<file path="config.mk">
export PLATFORM = asap7
export DESIGN_NAME = program_counter_nb
export DESIGN_NICKNAME = d
export VERILOG_FILES = /design/src/rtl/program_counter_nb.sv
export SDC_FILE = /design/constraint.sdc
export NUM_CORES = 1
export LEC_CHECK = 0
export BUFFER_PORTS_ARGS = -buffer_cell BUFx4_ASAP7_75t_R
export CORE_ASPECT_RATIO = 1.5
export CORE_MARGIN = 0.75
export CORE_UTILIZATION = 55
export CORNER = BC
export DETAILED_ROUTE_END_ITERATION = 7
export PLACE_DENSITY = 0.87
export SLEW_MARGIN = 20
export SYNTH_ARGS = -nofsm -noshare
export SYNTH_HDL_FRONTEND = slang
export SYNTH_SLANG_ARGS = --single-unit
</file>
<file path="constraint.sdc">
# times in ps, capacitances in fF
create_clock -name i_clk -period 290 [get_ports i_clk]
set_clock_uncertainty 5 [all_clocks]
set_input_delay 29 -clock i_clk [delete_from_list [all_inputs] [get_ports i_clk]]
set_output_delay 29 -clock i_clk [all_outputs]
set_load 5 [all_outputs]
</file>
<file path="src/rtl/program_counter_nb.sv">
// Registered program counter with load/inc/dec and an optional return-address stack.
// Build with PC_RAS_EN defined to include the stack; otherwise call acts as a jump and ret is ignored.
module program_counter_nb #(
   parameter int D     = 16,
   parameter int DEPTH = 4
) (
   input  logic         i_clk,
   input  logic         i_rst_n,
   input  logic         i_load,
   input  logic [D-1:0] i_load_val,
   input  logic         i_inc,
   input  logic         i_dec,
   input  logic         i_call,
   input  logic [D-1:0] i_call_target,
   input  logic         i_ret,
   output logic [D-1:0] o_pc,
   output logic         o_ras_full,
   output logic         o_ras_empty,
   output logic         o_ras_err
);

   localparam logic [D-1:0] PC_ONE = D'(1);

   logic [D-1:0] pc_q, pc_d;

`ifdef PC_RAS_EN
   localparam int AW = $clog2(DEPTH);
   localparam int CW = AW + 1;
   localparam logic [CW-1:0] CNT_ONE  = CW'(1);
   localparam logic [CW-1:0] CNT_FULL = CW'(DEPTH);

   logic [CW-1:0] cnt_q, cnt_d;
   logic          err_q, err_d;
   logic [D-1:0]  ras_q [DEPTH];
   logic          push;
   logic [AW-1:0] push_idx;
   logic [AW-1:0] top_idx;
   logic          ras_full;
   logic          ras_empty;

   assign ras_full  = (cnt_q == CNT_FULL);
   assign ras_empty = (cnt_q == '0);
   assign push_idx  = AW'(cnt_q);
   assign top_idx   = AW'(cnt_q - CNT_ONE);

   // Fixed priority: load > call > ret > inc > dec > hold.
   always_comb begin
      pc_d  = pc_q;
      cnt_d = cnt_q;
      err_d = 1'b0;
      push  = 1'b0;
      if (i_load) begin
         pc_d = i_load_val;
      end else if (i_call) begin
         pc_d = i_call_target;
         if (ras_full) begin
            err_d = 1'b1;
         end else begin
            push  = 1'b1;
            cnt_d = cnt_q + CNT_ONE;
         end
      end else if (i_ret) begin
         if (ras_empty) begin
            err_d = 1'b1;
         end else begin
            pc_d  = ras_q[top_idx];
            cnt_d = cnt_q - CNT_ONE;
         end
      end else if (i_inc) begin
         pc_d = pc_q + PC_ONE;
      end else if (i_dec) begin
         pc_d = pc_q - PC_ONE;
      end
   end

   always_ff @(posedge i_clk) begin
      if (!i_rst_n) begin
         pc_q  <= '0;
         cnt_q <= '0;
         err_q <= 1'b0;
      end else begin
         pc_q  <= pc_d;
         cnt_q <= cnt_d;
         err_q <= err_d;
      end
   end

   // Stack array is not reset; the count alone defines which entries are live.
   always_ff @(posedge i_clk) begin
      if (i_rst_n && push) begin
         ras_q[push_idx] <= pc_q + PC_ONE;
      end
   end

   assign o_ras_full  = ras_full;
   assign o_ras_empty = ras_empty;
   assign o_ras_err   = err_q;
`else
   logic unused_ret;
   assign unused_ret = ^{i_ret, DEPTH[0]};

   always_comb begin
      pc_d = pc_q;
      if (i_load) begin
         pc_d = i_load_val;
      end else if (i_call) begin
         pc_d = i_call_target;
      end else if (i_inc) begin
         pc_d = pc_q + PC_ONE;
      end else if (i_dec) begin
         pc_d = pc_q - PC_ONE;
      end
   end

   always_ff @(posedge i_clk) begin
      if (!i_rst_n) begin
         pc_q <= '0;
      end else begin
         pc_q <= pc_d;
      end
   end

   assign o_ras_full  = 1'b0;
   assign o_ras_empty = 1'b1;
   assign o_ras_err   = 1'b0;
`endif

   assign o_pc = pc_q;

endmodule
</file>
<file path="asap7_excerpts/config.mk">
# Some lines of asap7/config.mk
# The design's config.mk overrides what is set with ?=.
export DONT_USE_CELLS          = *x1p*_ASAP7* *xp*_ASAP7*
export DONT_USE_CELLS          += SDF* ICG*
export IO_PLACER_H             ?= M4
export IO_PLACER_V             ?= M5
export MIN_ROUTING_LAYER       ?= M2
export MIN_CLK_ROUTING_LAYER   ?= M4
export MAX_ROUTING_LAYER       ?= M7
</file>
<file path="asap7_excerpts/tech.lef">
# Some lines of asap7/lef/asap7_tech_1x_201209.lef
LAYER M1
  TYPE ROUTING ;
  DIRECTION VERTICAL ;
  PITCH 0.036 ;
  WIDTH 0.018 ;
END M1
LAYER M2
  TYPE ROUTING ;
  DIRECTION HORIZONTAL ;
  WIDTH 0.018 ;
  PITCH 0.045 0.036 ;
END M2
LAYER M3
  TYPE ROUTING ;
  DIRECTION VERTICAL ;
  PITCH 0.036 ;
  WIDTH 0.018 ;
END M3
LAYER M4
  TYPE ROUTING ;
  DIRECTION HORIZONTAL ;
  PITCH 0.048 ;
  WIDTH 0.024 ;
END M4
LAYER M5
  TYPE ROUTING ;
  DIRECTION VERTICAL ;
  PITCH 0.048 ;
  WIDTH 0.024 ;
END M5
LAYER M6
  TYPE ROUTING ;
  DIRECTION HORIZONTAL ;
  PITCH 0.064 ;
  WIDTH 0.032 ;
END M6
LAYER M7
  TYPE ROUTING ;
  DIRECTION VERTICAL ;
  PITCH 0.064 ;
  WIDTH 0.032 ;
  TYPE ROUTING ;
  DIRECTION VERTICAL ;
END M7
# Some lines of asap7/lef/asap7sc7p5t_28_R_1x_220121a.lef
SITE asap7sc7p5t
  CLASS CORE ;
  SIZE 0.054 BY 0.270 ;
END asap7sc7p5t
</file>
<file path="asap7_excerpts/setRC.tcl">
# Some lines of asap7/setRC.tcl
# Resistance in kohm and capacitance in fF, per um of wire. Final timing uses extracted values instead.
set_layer_rc -layer M2 -resistance 4.62311E-02 -capacitance 1.84542E-01
set_layer_rc -layer M3 -resistance 3.63251E-02 -capacitance 1.53955E-01
set_layer_rc -layer M4 -resistance 2.03083E-02 -capacitance 1.89434E-01
set_layer_rc -layer M5 -resistance 1.93005E-02 -capacitance 1.71593E-01
set_layer_rc -layer M6 -resistance 1.18619E-02 -capacitance 1.76146E-01
set_layer_rc -layer M7 -resistance 1.25311E-02 -capacitance 1.47030E-01
set_wire_rc -signal -resistance 3.23151E-02 -capacitance 1.73323E-01
set_wire_rc -clock -resistance 5.13971E-02 -capacitance 1.44549E-01
</file>
<file path="asap7_excerpts/cells.lib">
/* An excerpt, not the whole library; the values are those that the flow read. It holds, for a
   selection of cell families, the type with the most total area after synthesis. Some cells of the
   worst setup path after layout are included. Delay tables are given for some arcs of that path,
   cut to the rows and columns near its slews and loads. Where several tables fit an arc's edges,
   the slowest sets its delay; tables that set no delay on this path are left out. All files have
   the units and conditions of the first. Everything else is left out. */
/* asap7/lib/NLDM/asap7sc7p5t_AO_RVT_FF_nldm_211120.lib.gz */
library (asap7sc7p5t_AO_RVT_FF_nldm_211120) {
  delay_model : table_lookup;
  capacitive_load_unit (1,ff);
  leakage_power_unit : "1pW";
  time_unit : "1ps";
  voltage_unit : "1V";
  input_threshold_pct_fall : 50;
  input_threshold_pct_rise : 50;
  nom_temperature : 0;
  nom_voltage : 0.77;
  output_threshold_pct_fall : 50;
  output_threshold_pct_rise : 50;
  slew_lower_threshold_pct_fall : 10;
  slew_lower_threshold_pct_rise : 10;
  slew_upper_threshold_pct_fall : 90;
  slew_upper_threshold_pct_rise : 90;
  operating_conditions (PVT_0P77V_0C) {
    process : 1;
    temperature : 0;
    voltage : 0.77;
  }
  lu_table_template (delay_template_7x7_x1) {
    variable_1 : input_net_transition;
    variable_2 : total_output_net_capacitance;
  }
  cell (AO21x1_ASAP7_75t_R) {
    area : 0.08748;
    leakage_power () {
      value : 82.0151;
    }
    pin (Y) {
      direction : output;
      function : "(A1 * A2) + (B)";
    }
    pin (A1) {
      direction : input;
      capacitance : 0.620008;
    }
    pin (A2) {
      direction : input;
      capacitance : 0.634173;
    }
    pin (B) {
      direction : input;
      capacitance : 0.634463;
    }
  }
  cell (AO32x1_ASAP7_75t_R) {
    area : 0.11664;
    pin (Y) {
      direction : output;
      function : "(A1 * A2 * A3) + (B1 * B2)";
      timing () {
        related_pin : "B1";
        timing_sense : positive_unate;
        timing_type : combinational;
        when : "(A1 * A2 * !A3 * B2)";
        cell_rise (delay_template_7x7_x1) {
          index_1 ("5, 10");
          index_2 ("0.72, 1.44");
          values ( \
            "16.8329, 19.613", \
            "18.3232, 21.0975" \
          );
        }
      }
    }
    pin (A1) {
      direction : input;
      capacitance : 0.555933;
    }
    pin (A2) {
      direction : input;
      capacitance : 0.469737;
    }
    pin (A3) {
      direction : input;
      capacitance : 0.517448;
    }
    pin (B1) {
      direction : input;
      capacitance : 0.485909;
    }
    pin (B2) {
      direction : input;
      capacitance : 0.443089;
    }
  }
}
/* asap7/lib/NLDM/asap7sc7p5t_INVBUF_RVT_FF_nldm_220122.lib.gz */
library (asap7sc7p5t_INVBUF_RVT_FF_nldm_211120) {
  lu_table_template (delay_template_7x7_x1) {
    variable_1 : input_net_transition;
    variable_2 : total_output_net_capacitance;
  }
  cell (INVx1_ASAP7_75t_R) {
    area : 0.04374;
    pin (Y) {
      direction : output;
      function : "!A";
      timing () {
        related_pin : "A";
        timing_sense : negative_unate;
        timing_type : combinational;
        cell_fall (delay_template_7x7_x1) {
          index_1 ("40, 80");
          index_2 ("1.44, 2.88, 5.76");
          values ( \
            "13.0167, 18.6943, 27.2499", \
            "16.525, 24.021, 35.6269" \
          );
        }
      }
    }
    pin (A) {
      direction : input;
      capacitance : 0.683716;
    }
  }
}
/* asap7/lib/NLDM/asap7sc7p5t_OA_RVT_FF_nldm_211120.lib.gz */
library (asap7sc7p5t_OA_RVT_FF_nldm_211120) {
  cell (OA21x2_ASAP7_75t_R) {
    area : 0.10206;
    leakage_power () {
      value : 118.393;
    }
    pin (Y) {
      direction : output;
      function : "(A1 * B) + (A2 * B)";
    }
    pin (A1) {
      direction : input;
      capacitance : 0.618357;
    }
    pin (A2) {
      direction : input;
      capacitance : 0.64849;
    }
    pin (B) {
      direction : input;
      capacitance : 0.636321;
    }
  }
}
/* asap7/lib/NLDM/asap7sc7p5t_SIMPLE_RVT_FF_nldm_211120.lib.gz */
library (asap7sc7p5t_SIMPLE_RVT_FF_nldm_250407) {
  lu_table_template (delay_template_7x7) {
    variable_1 : input_net_transition;
    variable_2 : total_output_net_capacitance;
  }
  cell (FAx1_ASAP7_75t_R) {
    area : 0.20412;
    pin (CON) {
      direction : output;
      function : "(!A * !B) + (!A * !CI) + (!B * !CI)";
      timing () {
        related_pin : "B";
        timing_sense : negative_unate;
        timing_type : combinational;
        when : "(!A * CI)";
        cell_rise (delay_template_7x7) {
          index_1 ("40, 80");
          index_2 ("2.88, 5.76");
          values ( \
            "36.9912, 51.918", \
            "47.7828, 64.6741" \
          );
        }
      }
    }
    pin (SN) {
      direction : output;
      function : "(A * B * !CI) + (A * !B * CI) + (!A * B * CI) + (!A * !B * !CI)";
    }
    pin (A) {
      direction : input;
      capacitance : 2.04328;
    }
    pin (B) {
      direction : input;
      capacitance : 2.24198;
    }
    pin (CI) {
      direction : input;
      capacitance : 1.65129;
    }
  }
  cell (OR4x1_ASAP7_75t_R) {
    area : 0.10206;
    pin (Y) {
      direction : output;
      function : "(A) + (B) + (C) + (D)";
      timing () {
        related_pin : "D";
        timing_sense : positive_unate;
        timing_type : combinational;
        cell_fall (delay_template_7x7) {
          index_1 ("20, 40, 80");
          index_2 ("0.72, 1.44");
          values ( \
            "27.7786, 30.6621", \
            "30.1552, 33.0999", \
            "33.5614, 36.5843" \
          );
        }
      }
    }
    pin (A) {
      direction : input;
      capacitance : 0.65693;
    }
    pin (B) {
      direction : input;
      capacitance : 0.613645;
    }
    pin (C) {
      direction : input;
      capacitance : 0.612334;
    }
    pin (D) {
      direction : input;
      capacitance : 0.630443;
    }
  }
}
/* asap7/lib/NLDM/asap7sc7p5t_SEQ_RVT_FF_nldm_220123.lib */
library (asap7sc7p5t_SEQ_RVT_FF_nldm_220123) {
  lu_table_template (delay_template_7x7) {
    variable_1 : input_net_transition;
    variable_2 : total_output_net_capacitance;
  }
  cell (DFFHQNx1_ASAP7_75t_R) {
    area : 0.2916;
    leakage_power () {
      value : 150.698;
    }
    pin (QN) {
      direction : output;
      function : "IQN";
      timing () {
        related_pin : "CLK";
        timing_sense : non_unate;
        timing_type : rising_edge;
        cell_fall (delay_template_7x7) {
          index_1 ("20, 40, 80");
          index_2 ("5.76, 11.52");
          values ( \
            "54.6668, 69.46", \
            "58.5865, 73.3693", \
            "63.7651, 78.5317" \
          );
        }
      }
    }
    pin (CLK) {
      direction : input;
      capacitance : 0.52201;
    }
    pin (D) {
      direction : input;
      capacitance : 0.62135;
    }
    ff (IQN,IQNN) {
      clocked_on : "CLK";
      next_state : "!D";
    }
  }
}
</file>
Use of the excerpt's cells after synthesis
{ "synth_cell_usage": {"columns": ["lib_cell", "count", "total_area_um2"], "rows": [
  ["DFFHQNx1", 16, 4.666],
  ["OA21x2", 25, 2.552],
  ["AO21x1", 23, 2.012],
  ["INVx1", 25, 1.094],
  ["OR4x1", 10, 1.021],
  ["AO32x1", 2, 0.233],
  ["FAx1", 1, 0.204],
  ["types not in the excerpt (31)", 161, 18.225],
  ["total", 263, 30.006]
]} }

Cell delays on the worst setup path of the routed design
With extracted wires. A load is pins plus wire; the timer also models wire resistance, so a delay can differ from the table's value at that load.
{ "layout_path_start": {"kind": "reg2reg", "launch_clk_at_ps": 32.4} }
{ "layout_arcs": {"columns": ["lib_cell", "arc", "edges", "wire_delay_in_ps", "input_slew_ps", "fanout", "output_load_fF", "arc_delay_ps"], "rows": [
  ["DFFHQNx1", "CLK->QN", "rise->fall", 0.0, 21.5, 8, 7.53, 59.2],
  ["FAx1", "B->CON", "fall->rise", 0.8, 48.7, 4, 4.13, 45.9],
  ["INVx1", "A->Y", "rise->fall", 0.2, 66.4, 5, 3.99, 26.1],
  ["OR4x1", "D->Y", "fall->fall", 0.3, 35.3, 1, 0.56, 28.9],
  ["AO22x1", "A2->Y", "fall->fall", 0.0, 9.8, 1, 1.16, 20.1],
  ["XNOR2x2", "A->Y", "fall->rise", 0.1, 11.4, 1, 1.12, 21.6],
  ["AO211x2", "A2->Y", "rise->rise", 0.1, 7.9, 1, 0.53, 19.1],
  ["AO32x1", "B1->Y", "rise->rise", 0.0, 7.1, 1, 0.70, 17.4]
]} }
{ "layout_path_end": {"arrival_time_ps": 272.3, "required_ps": 310.6, "path_slack_ps": 38.3} }

==> impl_metrics.ini <==
[power]
power-per-cell-area_mw_per_mm2 = 9732
peakVddDrop_uv = 1901
total_leakage_power_nw = 22.67

[route]
detail_route.vias_per_cell = 7.118
detail_routed_net_length_per_standard_cell_um = 1.830
dr_wl_m3_um = 371
routed-via-count = 2591
drt_wirelength_um = 666
final_antenna_net_count = 0
wl_m2_um = 218
drt-initial-drc-count = 54
route.detailed.drc = 0
detailedRoute.firstPassIterationCount = 3
highest_routed_layer = M5
wl_m4_um = 47

[yosys]
synth_instances = 263
synth.avg_cell_area_um2 = 0.1141
yosys_register_bits = 16
synth_seq_area_share_pct = 15.55
synthesis.area_um2 = 30.01
synth.lib_cells_used.distinct = 38
yosysWarningCount = 1

[sta]
final_hold_viol_count = 0
finalSetupViolCount = 0
worst_pin_slew_ps = 81.16
layout_min_cycle_time_ps = 251.7
finalCritPeriodShare_pct = 86.78
slew_viol_final = 0
rsz0062_at_grt = no
max_clock_freq_mhz = 3974
final.setup.tns_ps = 0
timing.max_slew.rel_slack_pct = 74.64

[job]
maxCapViolations = 0

[die]
floorplan.initialDensity_pct = 56.18
std_cell_rows = 33
top_level_ports = 58
y_dimension_of_the_die_um = 10.55
core_region_area_um2 = 53.41
design.die.area_um2 = 79.40
fp.dieW_um = 7.530

[setup_path]
timing.critical_path.slowest_cell_delay_ps = 59
worst_reg2reg_startpoint = o_pc[0]
crit_path_cell_trace = FAx1 -> INVx1 -> OR4x1 -> AO22x1 -> XNOR2x2 -> AO211x2 -> AO32x1
ff2ff_setup_slack_ps = 38
critical-path-top-delay-family = flip-flops
crit_start = o_pc[0]
worst_r2r_endpoint = o_pc[6]
critPathRequiredTime_ps = 311
setup.worst_path.end = o_pc[6]
arrival_time_at_the_worst_endpoint_ps = 272
cp.buffers_inverters = 1
slowest_stage = DFFHQNx1
critical_path.startpoint_type = register
worst-setup-path-type = register to register
critical_path_peak_fanout = 8
r2r_depth = 7
critical_path.endpoint_type = register
crit_cells = 7

[finish]
share_of_post_route_cells_with_drive_strength_above_1_pct = 52.35
layout.cells.most_common = BUFx4
largest_reg_flops = 16
non_filler_instances = 364
n_antenna_cell = 0
layout.nets = 340
commonest_non_fill_non_tap_cells_in_the_layout = BUFx4, INVx1, OA21x2
area_growth_pct = 18.90

[cts]
cts_buffer_depth = 2
clock_h_tree_levels = 1
cts-buffers-inserted = 3
postCtsSetupRepairBufs = 0
cts-resized-gates = 0
root_buffer = BUFx2
clk-insertion-delay-late_ps = 33
cts.sink_count = 16
cts.reportedPaths.clkPinSlew_ps = 22
hold_buffers = 0
cts_tree = done

[placement]
place.gp.congestion = 0.5452
port_buffers = 53
dp_hpwl_um = 511.3
placedCellCount = 361

[min_path]
worstHoldPathCells = 2
worst_hold_path_type = input pin to register

[global_route]
grt_overflow_total = 0
vias_in_the_first_global_route = 2489
wire_length_of_the_first_global_routing_pass_um = 1057
grt_max_degree = 27
total_routing_usage_gr_pct = 10.27

[run_status]
run_status = finished clean
[worst min-delay path by stage]
stage | slack [ps] | to | startpoint
final | 18 | o_pc[1] | i_rst_n
after global routing | 17 | o_pc[1] | i_rst_n
after CTS | 17 | o_pc[1] | i_rst_n
after detailed placement | 55 | o_pc[1] | i_rst_n
after global placement | 55 | o_pc[1] | i_rst_n
after floorplan | 39 | o_pc[5] | i_rst_n
[Yosys cell counts]
library cell	instances	area share (%)
AND2x2	10	2.9
AND3x1	9	2.6
AND4x1	8	2.7
AND4x2	2	0.78
AND5x1	1	0.39
AO211x2	3	2.3
AO21x1	23	6.7
AO21x2	1	0.34
AO22x1	2	0.87
AO32x1	2	0.78
AOI211x1	2	1.2
AOI21x1	6	2.3
AOI22x1	1	0.49
BUFx10	1	0.68
BUFx2	20	4.9
BUFx3	3	0.87
BUFx6f	3	1.5
DFFHQNx1	16	16
FAx1	1	0.68
INVx1	25	3.6
NAND2x1	10	2.9
NAND3x1	1	0.53
NOR2x1	1	0.29
OA211x2	17	6.6
OA21x2	25	8.5
OA22x2	4	1.9
OA31x2	4	2.9
OAI21x1	1	0.39
OAI22x1	2	0.97
OR2x2	11	3.2
OR3x1	12	3.5
OR4x1	10	3.4
OR5x1	4	1.6
TIEHIx1	1	0.15
TIELOx1	1	0.15
XNOR2x1	2	1.2
XNOR2x2	9	4.8
XOR2x2	9	4.8
[stage by stage]
stage,hold slack (ps),setup slack (ps),power (mW),instance area [µm²],util (%)
2_1_floorplan,39.37,51.61,0.2729,30.05,-
3_3_place_gp,55.31,37.06,0.3059,35.46,66.39
3_5_place_dp,55.19,36.83,0.3077,35.46,66.39
4_1_cts,17.48,39.80,0.3472,35.68,66.80
5_1_grt,17.45,30.45,0.3570,35.68,66.80
6_report,18.47,38.33,0.3472,35.68,66.80
[layer usage]
metal	global-route usage (%)	vias to the layer above
M1	-	1005
M2	19.17	1387
M3	24.64	162
M4	1.357	37
M5	3.937	0
M6	0	0
M7	0	-
[kinds of logic after synthesis]
logic type / count (synthesis) / synth area share [%]
xor gates and xnor gates: 20 / 10.79
buffers and inverters: 52 / 11.52
adders and majority gates: 1 / 0.6803
other: 2 / 0.2915
and+or+nand+nor: 79 / 24.83
DFF: 16 / 15.55
AOI/OAI and AO/OA: 93 / 36.35
[area by class of cell]
type                            instances  area [µm²]
Fill cell                             308       17.73
Clock buffer                            3      0.2187
Sequential cell                        16       4.666
Multi-Input combinational cell        193       21.80
Timing Repair Buffer                   58       5.847
Tie cell                                3      0.1312
Inverter                               25       1.094
Tap cell                               66       1.925
[worst register-to-register path: stages (launching register included)]
cell and delay [ps]:
DFFHQNx1 59, FAx1 47, INVx1 26, OR4x1 29, AO22x1 20, XNOR2x2 22
AO211x2 19, AO32x1 17
[where the power goes]
| group | leakage [nW] | switching [mW] | internal [mW] | total (mW) |
|---|---|---|---|---|
| sequential | 2.55 | 0.0199 | 0.0920 | 0.112 |
| clock | 0.130 | 0.0272 | 0.0142 | 0.0414 |
| combinational | 20.0 | 0.0830 | 0.111 | 0.194 |
Power figures use the tool's default switching activity.
